===== config.mk =====
export PLATFORM = ihp-sg13g2
export DESIGN_NAME = axi_lite_master_flat
export DESIGN_NICKNAME = d
export VERILOG_FILES = /design/src/rtl/axi_lite_pkg.sv /design/src/rtl/axi_lite_if.sv /design/src/rtl/axi_lite_master.sv /design/src/flat_wrapper.sv
export SDC_FILE = /design/constraint.sdc
export NUM_CORES = 1
export LEC_CHECK = 0
export ABC_CLOCK_PERIOD_IN_PS = 2750
export BUFFER_PORTS_ARGS = -buffer_cell sg13g2_buf_2
export CAP_MARGIN = 5
export CORE_MARGIN = 20
export CORE_UTILIZATION = 40
export CTS_CLUSTER_SIZE = 8
export DETAILED_ROUTE_END_ITERATION = 12
export GPL_TIMING_DRIVEN = 0
export PLACE_DENSITY = 0.79
export REMOVE_ABC_BUFFERS = 1
export SYNTH_ARGS = -nofsm -noshare
export SYNTH_HDL_FRONTEND = slang
export SYNTH_SLANG_ARGS = --single-unit

===== constraint.sdc =====
create_clock -name clk -period 2.75 [get_ports clk]
set_input_delay 0.55 -clock clk [delete_from_list [all_inputs] [get_ports clk]]
set_output_delay 0.55 -clock clk [all_outputs]
set_load 0.01 [all_outputs]

===== src/rtl/axi_lite_pkg.sv =====
// Shared types and constants for the AXI-lite master and its bus interface.
// The package holds the master state encoding, the OKAY response code and the default bus widths.
package axi_lite_pkg;

    typedef enum logic [2:0] {
        IDLE,
        RD_ADDR,
        RD_DATA,
        WR_REQ,
        WR_RESP,
        RESP
    } state_t;

    localparam logic [2:0] RESP_OKAY = 3'b000;

    localparam int DEF_DATA_LEN  = 32;
    localparam int DEF_STORB_LEN = DEF_DATA_LEN / 8;
    localparam int DEF_ADDR_LEN  = 32;
    localparam int DEF_TIMEOUT   = 255;

endpackage


===== src/rtl/axi_lite_if.sv =====
// AXI-lite style bus between the master and the sram responder.
// It carries the AW, W, B, AR and R channels, with master and slave modports.
interface axi_lite_if
    import axi_lite_pkg::*;
#(
    parameter int DATA_LEN  = DEF_DATA_LEN,
    parameter int STORB_LEN = DEF_STORB_LEN,
    parameter int ADDR_LEN  = DEF_ADDR_LEN
);
    logic                 awvalid;
    logic                 awready;
    logic [ADDR_LEN-1:0]  waddr;
    logic                 wvalid;
    logic                 wready;
    logic [DATA_LEN-1:0]  wdata;
    logic [STORB_LEN-1:0] wstrob;
    logic                 bvalid;
    logic                 bready;
    logic [2:0]           bresp;
    logic                 arvalid;
    logic                 arready;
    logic [ADDR_LEN-1:0]  raddr;
    logic                 rvalid;
    logic                 rready;
    logic [DATA_LEN-1:0]  rdata;
    logic [2:0]           rresp;

    modport master (
        output awvalid, waddr, wvalid, wdata, wstrob, bready, arvalid, raddr, rready,
        input  awready, wready, bvalid, bresp, arready, rvalid, rdata, rresp
    );

    modport slave (
        input  awvalid, waddr, wvalid, wdata, wstrob, bready, arvalid, raddr, rready,
        output awready, wready, bvalid, bresp, arready, rvalid, rdata, rresp
    );

endinterface


===== src/rtl/axi_lite_master.sv =====
// Single-outstanding AXI-lite initiator: one CPU load/store becomes AR/R or AW/W/B handshakes.
// Define AXI_MASTER_TIMEOUT_EN to add the R/B timeout counter and to drain late responses while idle.
module axi_lite_master
    import axi_lite_pkg::*;
#(
    parameter int DATA_LEN       = DEF_DATA_LEN,
    parameter int STORB_LEN      = DEF_STORB_LEN,
    parameter int ADDR_LEN       = DEF_ADDR_LEN,
    parameter int TIMEOUT_CYCLES = DEF_TIMEOUT
)(
    input  logic                 clk,
    input  logic                 rst,
    input  logic                 req_valid,
    output logic                 req_ready,
    input  logic                 req_wen,
    input  logic [ADDR_LEN-1:0]  req_addr,
    input  logic [DATA_LEN-1:0]  req_wdata,
    input  logic [STORB_LEN-1:0] req_wstrob,
    output logic                 resp_valid,
    input  logic                 resp_ready,
    output logic [DATA_LEN-1:0]  resp_rdata,
    output logic                 resp_err,
    axi_lite_if.master           bus
);

    state_t state;
    logic   aw_done;
    logic   w_done;
    logic   aw_fin;
    logic   w_fin;

`ifdef AXI_MASTER_TIMEOUT_EN
    localparam int TO_W = ($clog2(TIMEOUT_CYCLES + 1) > 8) ? $clog2(TIMEOUT_CYCLES + 1) : 8;
    logic [TO_W-1:0] to_cnt;
    logic            to_hit;
    assign to_hit = (to_cnt == TO_W'(TIMEOUT_CYCLES - 1));
`endif

    // AW and W may complete in the same cycle or in any order.
    assign aw_fin    = aw_done | (bus.awvalid & bus.awready);
    assign w_fin     = w_done  | (bus.wvalid  & bus.wready);
    assign req_ready = (state == IDLE);

    always_ff @(posedge clk) begin
        if (rst) begin
            state       <= IDLE;
            aw_done     <= 1'b0;
            w_done      <= 1'b0;
            bus.awvalid <= 1'b0;
            bus.wvalid  <= 1'b0;
            bus.bready  <= 1'b0;
            bus.arvalid <= 1'b0;
            bus.rready  <= 1'b0;
            bus.waddr   <= '0;
            bus.raddr   <= '0;
            bus.wdata   <= '0;
            bus.wstrob  <= '0;
            resp_valid  <= 1'b0;
            resp_rdata  <= '0;
            resp_err    <= 1'b0;
`ifdef AXI_MASTER_TIMEOUT_EN
            to_cnt      <= '0;
`endif
        end else begin
            case (state)
                IDLE: begin
`ifdef AXI_MASTER_TIMEOUT_EN
                    bus.rready <= 1'b1;
                    bus.bready <= 1'b1;
`endif
                    if (req_valid) begin
                        bus.raddr  <= req_addr;
                        bus.waddr  <= req_addr;
                        bus.wdata  <= req_wdata;
                        bus.wstrob <= req_wstrob;
                        bus.rready <= 1'b0;
                        bus.bready <= 1'b0;
                        if (req_wen) begin
                            bus.awvalid <= 1'b1;
                            bus.wvalid  <= 1'b1;
                            state       <= WR_REQ;
                        end else begin
                            bus.arvalid <= 1'b1;
                            state       <= RD_ADDR;
                        end
                    end
                end
                RD_ADDR: begin
                    if (bus.arready) begin
                        bus.arvalid <= 1'b0;
                        bus.rready  <= 1'b1;
                        state       <= RD_DATA;
`ifdef AXI_MASTER_TIMEOUT_EN
                        to_cnt      <= '0;
`endif
                    end
                end
                RD_DATA: begin
                    if (bus.rvalid) begin
                        resp_rdata <= bus.rdata;
                        resp_err   <= (bus.rresp != RESP_OKAY);
                        bus.rready <= 1'b0;
                        resp_valid <= 1'b1;
                        state      <= RESP;
`ifdef AXI_MASTER_TIMEOUT_EN
                    end else if (to_hit) begin
                        resp_rdata <= '0;
                        resp_err   <= 1'b1;
                        bus.rready <= 1'b0;
                        resp_valid <= 1'b1;
                        state      <= RESP;
                    end else begin
                        to_cnt <= to_cnt + 1'b1;
`endif
                    end
                end
                WR_REQ: begin
                    if (bus.awvalid && bus.awready) begin
                        bus.awvalid <= 1'b0;
                        aw_done     <= 1'b1;
                    end
                    if (bus.wvalid && bus.wready) begin
                        bus.wvalid <= 1'b0;
                        w_done     <= 1'b1;
                    end
                    if (aw_fin && w_fin) begin
                        aw_done    <= 1'b0;
                        w_done     <= 1'b0;
                        bus.bready <= 1'b1;
                        state      <= WR_RESP;
`ifdef AXI_MASTER_TIMEOUT_EN
                        to_cnt     <= '0;
`endif
                    end
                end
                WR_RESP: begin
                    if (bus.bvalid) begin
                        resp_rdata <= '0;
                        resp_err   <= (bus.bresp != RESP_OKAY);
                        bus.bready <= 1'b0;
                        resp_valid <= 1'b1;
                        state      <= RESP;
`ifdef AXI_MASTER_TIMEOUT_EN
                    end else if (to_hit) begin
                        resp_rdata <= '0;
                        resp_err   <= 1'b1;
                        bus.bready <= 1'b0;
                        resp_valid <= 1'b1;
                        state      <= RESP;
                    end else begin
                        to_cnt <= to_cnt + 1'b1;
`endif
                    end
                end
                RESP: begin
                    if (resp_ready) begin
                        resp_valid <= 1'b0;
                        state      <= IDLE;
                    end
                end
                default: state <= IDLE;
            endcase
        end
    end

endmodule


===== src/flat_wrapper.sv =====
// flat-port wrapper written by rule: the top's interface ports become plain ports
module axi_lite_master_flat import axi_lite_pkg::*;
#(
    parameter int DATA_LEN       = DEF_DATA_LEN,
    parameter int STORB_LEN      = DEF_STORB_LEN,
    parameter int ADDR_LEN       = DEF_ADDR_LEN,
    parameter int TIMEOUT_CYCLES = DEF_TIMEOUT
)
  (clk, rst, req_valid, req_ready, req_wen, req_addr, req_wdata, req_wstrob, resp_valid, resp_ready, resp_rdata, resp_err, bus_awvalid, bus_waddr, bus_wvalid, bus_wdata, bus_wstrob, bus_bready, bus_arvalid, bus_raddr, bus_rready, bus_awready, bus_wready, bus_bvalid, bus_bresp, bus_arready, bus_rvalid, bus_rdata, bus_rresp);
  axi_lite_if #(.DATA_LEN(DATA_LEN), .STORB_LEN(STORB_LEN), .ADDR_LEN(ADDR_LEN)) bus_i ();
  input  logic clk;
  input  logic rst;
  input  logic req_valid;
  output logic req_ready;
  input  logic req_wen;
  input  logic [ADDR_LEN-1:0] req_addr;
  input  logic [DATA_LEN-1:0] req_wdata;
  input  logic [STORB_LEN-1:0] req_wstrob;
  output logic resp_valid;
  input  logic resp_ready;
  output logic [DATA_LEN-1:0] resp_rdata;
  output logic resp_err;
  output wire logic [$bits(bus_i.awvalid)-1:0] bus_awvalid;
  output wire logic [$bits(bus_i.waddr)-1:0] bus_waddr;
  output wire logic [$bits(bus_i.wvalid)-1:0] bus_wvalid;
  output wire logic [$bits(bus_i.wdata)-1:0] bus_wdata;
  output wire logic [$bits(bus_i.wstrob)-1:0] bus_wstrob;
  output wire logic [$bits(bus_i.bready)-1:0] bus_bready;
  output wire logic [$bits(bus_i.arvalid)-1:0] bus_arvalid;
  output wire logic [$bits(bus_i.raddr)-1:0] bus_raddr;
  output wire logic [$bits(bus_i.rready)-1:0] bus_rready;
  input wire logic [$bits(bus_i.awready)-1:0] bus_awready;
  input wire logic [$bits(bus_i.wready)-1:0] bus_wready;
  input wire logic [$bits(bus_i.bvalid)-1:0] bus_bvalid;
  input wire logic [$bits(bus_i.bresp)-1:0] bus_bresp;
  input wire logic [$bits(bus_i.arready)-1:0] bus_arready;
  input wire logic [$bits(bus_i.rvalid)-1:0] bus_rvalid;
  input wire logic [$bits(bus_i.rdata)-1:0] bus_rdata;
  input wire logic [$bits(bus_i.rresp)-1:0] bus_rresp;
  assign bus_awvalid = bus_i.awvalid;
  assign bus_waddr = bus_i.waddr;
  assign bus_wvalid = bus_i.wvalid;
  assign bus_wdata = bus_i.wdata;
  assign bus_wstrob = bus_i.wstrob;
  assign bus_bready = bus_i.bready;
  assign bus_arvalid = bus_i.arvalid;
  assign bus_raddr = bus_i.raddr;
  assign bus_rready = bus_i.rready;
  assign bus_i.awready = bus_awready;
  assign bus_i.wready = bus_wready;
  assign bus_i.bvalid = bus_bvalid;
  assign bus_i.bresp = bus_bresp;
  assign bus_i.arready = bus_arready;
  assign bus_i.rvalid = bus_rvalid;
  assign bus_i.rdata = bus_rdata;
  assign bus_i.rresp = bus_rresp;
  axi_lite_master #(.DATA_LEN(DATA_LEN), .STORB_LEN(STORB_LEN), .ADDR_LEN(ADDR_LEN), .TIMEOUT_CYCLES(TIMEOUT_CYCLES)) u_core (.clk(clk), .rst(rst), .req_valid(req_valid), .req_ready(req_ready), .req_wen(req_wen), .req_addr(req_addr), .req_wdata(req_wdata), .req_wstrob(req_wstrob), .resp_valid(resp_valid), .resp_ready(resp_ready), .resp_rdata(resp_rdata), .resp_err(resp_err), .bus(bus_i));
endmodule

==> impl_results.md, run 1 <==
* DP HPWL at 20.6 mm
* Yosys top cell by area: dfrbpq_1
* Endpoints failing setup at 0
* NetSw at 1.19 mW
* Failing checks: max-fanout violations
* Buf/Inv on CP at 4
* Crit path cell chain: buf_1 > nor2b_2 > a22oi_1 > nor2_2 > buf_1 > buf_1 > buf_1 > nand3_1 > a21oi_1
* Total power at 5.06 mW
* Max-slew violation count at 0
* Worst setup EP type: register
* IO Pins at 256
* Library cells used by synthesis at 26
* DR DRC count at 0
* Port Buffers at 255
* FP Rows at 39
* Sequential cell area at 0.00549 mm^2
* Mux cell area share after synthesis at 0.00777
* Clock sink count at 112
* PwrDens at 392 mW/mm^2
* Initial antenna violation count at 0
* Filler instances at 1236
* Final hold vios at 0
* Die span in y at 193 um
* Post-synthesis xor/xnor area fraction at 0
* GRT Overall Usage at 0.0882
* Syn Inst Count at 556
* Antenna violation net count after detailed routing at 0
* Crit start category: register
* Kind of critical path: register to register
* Top-area cell type share of the netlist area at 0.588
* Via total after detailed routing at 4656
* Synth Warn # at 1
* Die W at 193 um
* Maximum achievable frequency at 0.597 GHz
* Area of the multi-input gates at 0.00304 mm^2
* Clock skew at 0.00266 ns
* Critical Path Most Common Cell: buf_1
* CP max-delay cell: buf_1
* Relative slew slack at 0.924
* Post-route design area at 0.0129 mm^2
* Reg clk slew, reported paths at 0.03 ns
* Most common cell in the netlist: nand2_1
* Worst EP arrival at 1.84 ns
* # H-tree levels at 4
* Setup TNS Final at 0 ns
* Register area share after synthesis at 0.588
* Largest net degree at the start of global routing at 17
* Skew-Pair Late Insertion Delay at 0.30 ns
* RSZ-0062 raised after global routing: false
* Comb pwr share at 0.211
* Wire per inst at 26.6 um
* Cts hold-fix bufs at 0
* Vias per cell at 5.02
* Detailed Route WL at 24.7 mm
* Mean Syn Cell Area at 16.8 um^2
* Top FF cell, synth: dfrbpq_1
* Post-CTS Resized at 0
* Critical Path RT at 2.92 ns
* TritonRoute pass-1 iters at 4
* DRT Metal2 WL at 12.0 mm
* Pint at 3.87 mW
* Min cycle time layout at 1.68 ns
* Outcome: finished with violations
* Antenna diodes at 0
* Least-Margin Pin Slew at 0.190 ns
* Tapcell Cnt at 0
* Number of CTS-inserted buffers at 17
* Gp weighted congestion at 0.622
* First DRT Iteration DRCs at 146
* Fin util at 0.575
* WL Metal3 at 12.5 mm
* Synth cell count leaders: nand2_1, dfrbpq_1, a21oi_1, buf_1, nand3_1
* Worst hold path type: register to register
* Clk Tree Root Cell: buf_8
* Core footprint at 0.0224 mm^2
* Main combinational cell family by area after synthesis: simple AND/OR/NAND/NOR gates
* Reg power frac at 0.528
* Crit-path leading delay family: buffers and inverters
* Simple-gate area share of the yosys netlist at 0.194
* Sw Share at 0.235
* Clock Path Buffers at 2
* CTS tree: done
* Cell Area, Synth at 0.00934 mm^2
* Final period util at 0.610
* Clock power share at 0.261
* Vias in the first global route at 4964
* Max VDD drop at 0.0114 V
* Ranking of synthesized cells by area: dfrbpq_1, nand2_1, a21oi_1
* Share of cells above drive strength 1 at 0.298
* Max-Cap Viols at 0
* Area Overhead vs Synth at 38.2%
* GRT overflow at 0
* Register bit total from synthesis at 112
* Post-DP Area at 0.0122 mm^2
* CP max stage delay at 0.22 ns
* Pins over their fanout limit at 1
* Compound-Gate Fraction of Synth Area at 0.123
* Final nets at 1046
* Initial core utilization at 0.416
* Critical-path maximum fanout at 8
* Postcts setup bufs at 0
* Metal4 wire len at 155 um
* Die Footprint at 0.0372 mm^2
* Highest metal layer with signal wires: Metal5
* Leakage power at 669 nW
* First-pass GRT wire length at 36.1 mm
## worst reg2reg max path, stage delays in order (launching register included)
cell and delay [ns]:
dfrbpq_1 0.19, buf_1 0.18, nor2b_2 0.21, a22oi_1 0.12
nor2_2 0.07, buf_1 0.14, buf_1 0.20, buf_1 0.22
nand3_1 0.13, a21oi_1 0.09
## logic make-up after synthesis
| group | after synthesis |
|---|---|
| other | 1 |
| AO/OA/AOI/OAI | 123 |
| buffers and inverters | 83 |
| multiplexers | 4 |
| AND/OR/NAND/NOR | 233 |
| flip-flops | 112 |
## layout make-up
| type | count | area share |
|---|---|---|
| repair buffers | 318 | 0.215 |
| inverters | 9 | 0.00380 |
| flip-flops and latches | 112 | 0.425 |
| multi-input cells | 360 | 0.235 |
| tie cells | 112 | 0.0630 |
| clock buffers | 17 | 0.0581 |
## per-layer routing
metal,up-vias,global-route usage
Metal1,2533,-
Metal4,5,0
Metal2,2081,0.199
Metal3,37,0.157
Metal5,-,0.000667
## stage by stage
| stage | setup WS [ns] | hold slack [ns] | cells |
|---|---|---|---|
| 2_1_floorplan | 1.03 | 0.274 | 593 |
| 3_3_place_gp | 0.136 | 0.282 | 848 |
| 3_5_place_dp | 1.07 | 0.286 | 911 |
| 4_1_cts | 1.08 | 0.296 | 928 |
| 5_1_grt | 0.927 | 0.311 | 928 |
| 6_report | 1.07 | 0.296 | 928 |
## sequential cells by signal, indices dropped and copies added (netlist names), 3 cells and up
signal             flops
u_core.bus.wstrob      4
u_core.state           3
u_core.bus.raddr      32
u_core.resp_rdata     32
u_core.bus.wdata      32
## worst paths after layout
check / start / end / depth (start not counted) / slack, ns
hold / removal: u_core.resp_rdata[15] / u_core.resp_rdata[15] / 2 / 0.30
hold reg to reg: u_core.resp_rdata[15] / u_core.resp_rdata[15] / 2 / 0.30
setup / recovery: u_core.state[2] / u_core.resp_rdata[9] / 9 / 1.07
setup reg to reg: u_core.state[2] / u_core.resp_rdata[9] / 9 / 1.07
## power groups by stage
stage	clock, mW	sequential [mW]	combinational, mW
after floorplan	0	2.75	0.415
after global placement	0	2.69	0.977
after detailed placement	0	2.69	1.07
after CTS	1.35	2.67	1.08
after global routing	1.40	2.69	1.19
final	1.32	2.67	1.07
## placed cells by master, fill, tap and decap left out
| cell type | count |
|---|---|
| a21oi_1 | 110 |
| nand2_2 | 1 |
| nor2b_2 | 2 |
| nand2b_1 | 1 |
| and2_1 | 3 |
| tiehi | 112 |
| a22oi_1 | 3 |
| buf_1 | 63 |
| or4_1 | 1 |
| or2_1 | 4 |
| buf_8 | 1 |
| o21ai_1 | 5 |
| buf_2 | 255 |
| inv_1 | 9 |
| nor3_1 | 5 |
| mux2_1 | 4 |
| nand2_1 | 173 |
| nor2b_1 | 1 |
| nand3_1 | 36 |
| a221oi_1 | 5 |
| buf_16 | 16 |
| nor2_1 | 4 |
| nor2_2 | 1 |
| dfrbpq_1 | 112 |
| nor3_2 | 1 |
No activity file was read; power rests on OpenSTA's default activity.
==> run 2, diff against run 1 <==
--- a/config.mk
+++ b/config.mk
@@ -5,7 +5,7 @@
 export SDC_FILE = /design/constraint.sdc
 export NUM_CORES = 1
 export LEC_CHECK = 0
-export ABC_CLOCK_PERIOD_IN_PS = 2750
+export ABC_CLOCK_PERIOD_IN_PS = 1550
 export BUFFER_PORTS_ARGS = -buffer_cell sg13g2_buf_2
 export CAP_MARGIN = 5
 export CORE_MARGIN = 20
==> constraint.sdc (replaced) <==
create_clock -name clk -period 1.55 [get_ports clk]
set_input_delay 0.31 -clock clk [delete_from_list [all_inputs] [get_ports clk]]
set_output_delay 0.31 -clock clk [all_outputs]
set_load 0.01 [all_outputs]
==> impl_results.md, run 2 (synthesis results as in run 1) <==
* Die span in y at 193 um (unchanged)
* RSZ-0062 raised after global routing: false (unchanged)
* Sequential cell area at 0.00549 mm^2 (unchanged)
* Via total after detailed routing at 4661 (was 4656)
* Crit start category: register (unchanged)
* Leakage power at 668 nW (was 669 nW)
* Initial antenna violation count at 0 (unchanged)
* First-pass GRT wire length at 36.1 mm (about the same)
* Pins over their fanout limit at 1 (unchanged)
* Reg2reg start: u_core.state[2] (unchanged)
* Area of the multi-input gates at 0.00304 mm^2 (unchanged)
* TritonRoute pass-1 iters at 4 (unchanged)
* WHS Endpoint: u_core.bus.awvalid (was u_core.resp_rdata[15])
* Worst setup EP type: register (unchanged)
* Commonest non-fill, non-tap cell in the layout: buf_2 (unchanged)
* PwrDens at 695 mW/mm^2 (was 392 mW/mm^2)
* Post-route design area at 0.0129 mm^2 (about the same)
* Final hold vios at 0 (unchanged)
* Worst hold path type: primary input to register (was register to register)
* Max-slew violation count at 0 (unchanged)
* Clock Path Buffers at 2 (unchanged)
* DP HPWL at 20.6 mm (unchanged)
* IO Pins at 256 (unchanged)
* FP Rows at 39 (unchanged)
* Largest net degree at the start of global routing at 17 (unchanged)
* Antenna diodes at 0 (unchanged)
* Final nets at 1048 (was 1046)
* Reg clk slew, reported paths at 0.03 ns (about the same)
* Core footprint at 0.0224 mm^2 (unchanged)
* Worst EP arrival at 1.62 ns (was 1.84 ns)
* Total power at 8.99 mW (was 5.06 mW)
* Min cycle time layout at 1.45 ns (was 1.68 ns)
* Gp weighted congestion at 0.622 (unchanged)
* Worst Hold Path Cells at 2 (unchanged)
* Number of CTS-inserted buffers at 17 (unchanged)
* DR DRC count at 0 (unchanged)
* GRT overflow at 0 (unchanged)
* Area Overhead vs Synth at 38.6% (was 38.2%)
* Clk Tree Root Cell: buf_8 (unchanged)
* Crit path launch: u_core.state[2] (unchanged)
* Critical Path RT at 1.72 ns (was 2.92 ns)
* Endpoints failing setup at 0 (unchanged)
* Setup TNS Final at 0 ns (unchanged)
* Commonest cells after routing, fill and taps aside: buf_2, nand2_1, dfrbpq_1, tiehi, a21oi_1 (unchanged)
* Die Footprint at 0.0372 mm^2 (unchanged)
* Worst hold margin at 0.175 ns (was 0.296 ns)
* Filler instances at 1233 (was 1236)
* Hold path startpoint: bus_awready (was u_core.resp_rdata[15])
* Max-Cap Viols at 0 (unchanged)
* First DRT Iteration DRCs at 152 (was 146)
* Final period util at 0.934 (was 0.610)
* Max VDD drop at 0.0203 V (was 0.0114 V)
* Kind of critical path: register to register (unchanged)
* Failing checks: max-fanout violations (unchanged)
* Tapcell Cnt at 0 (unchanged)
* Die W at 193 um (unchanged)
* Least-Margin Pin Slew at 0.193 ns (was 0.190 ns)
* Worst R2R End: u_core.resp_rdata[9] (unchanged)
* # H-tree levels at 4 (unchanged)
* Share of cells above drive strength 1 at 0.306 (was 0.298)
* Antenna violation net count after detailed routing at 0 (unchanged)
* Clock skew at 0.00267 ns (was 0.00266 ns)
* Vias in the first global route at 4950 (was 4964)
* Post-DP Area at 0.0122 mm^2 (unchanged)
* Outcome: finished with violations (unchanged)
* Skew-Pair Late Insertion Delay at 0.30 ns (about the same)
* R2R depth at 9 (unchanged)
* Top flop regs: u_core.bus.raddr: 32 flops, u_core.bus.wdata: 32 flops, u_core.resp_rdata: 32 flops (unchanged)
* Wire per inst at 26.6 um (about the same)
* Fin util at 0.577 (was 0.575)
* GRT Overall Usage at 0.0882 (about the same)
* Port Buffers at 255 (unchanged)
* Detailed Route WL at 24.7 mm (about the same)
* Vias per cell at 5.01 (was 5.02)
* Initial core utilization at 0.416 (unchanged)
* CTS tree: done (unchanged)
* Clock sink count at 112 (unchanged)
* Maximum achievable frequency at 0.691 GHz (was 0.597 GHz)
* Flop2flop setup slack at 0.10 ns (was 1.07 ns)
* Critical-path maximum fanout at 8 (unchanged)
* Relative slew slack at 0.923 (was 0.924)
## run 2: cell types whose count changed in the layout (fill, tap and decap cells not counted)
cell   previous run  this run
buf_1            63        57
buf_2           255       262
buf_4             0         1
## run 2: area by class of cell
cell class	instances	area share
multi-input cells	360	0.235
clock buffers	17	0.0579
repair buffers	320	0.217
flip-flops and latches	112	0.424
inverters	9	0.00379
tie cells	112	0.0628
## run 2: report_power, final
group | internal (mW) | switching (mW)
clock network | 1.55 | 0.797
registers | 4.56 | 0.178
logic | 0.780 | 1.14
## run 2: how the worst max path moves through the flow
stage                                        to  slack, ns  cells after the start
after floorplan             u_core.bus.raddr[0]      -0.11                      4
after global placement     u_core.bus.wdata[19]      -0.92                      4
after detailed placement  u_core.resp_rdata[16]      -0.08                      9
after CTS                  u_core.resp_rdata[9]       0.01                      9
after global routing       u_core.bus.wdata[11]      0.007                      8
final                      u_core.resp_rdata[9]       0.10                      9
## run 2: per-layer routing
metal / wire length, um / GRT usage
Metal2: 11900 / 0.199
Metal3: 12500 / 0.157
Metal4: 202 / 0
Metal5: 53 / 0.000667
## run 2: critical path: stages (launching register included)
cell      delay, ns
dfrbpq_1       0.19
buf_2          0.12
nor2b_2        0.12
buf_1          0.09
nand2_2        0.03
buf_1          0.17
buf_2          0.18
buf_1          0.20
nand3_1        0.13
a21oi_1        0.09
## run 2: metrics by stage
stage	cells	worst slack, ns
floorplan	593	-0.112
global placement	848	-0.925
detailed placement	911	-0.0822
CTS	928	0.0109
global route	930	0.00697
finish	930	0.103
## run 2: what timing repair did
action	4_1_cts	5_1_grt
setup buffers	0	2
setup endpoints to repair	8	28
hold buffers	0	0
gates resized for setup	2	7
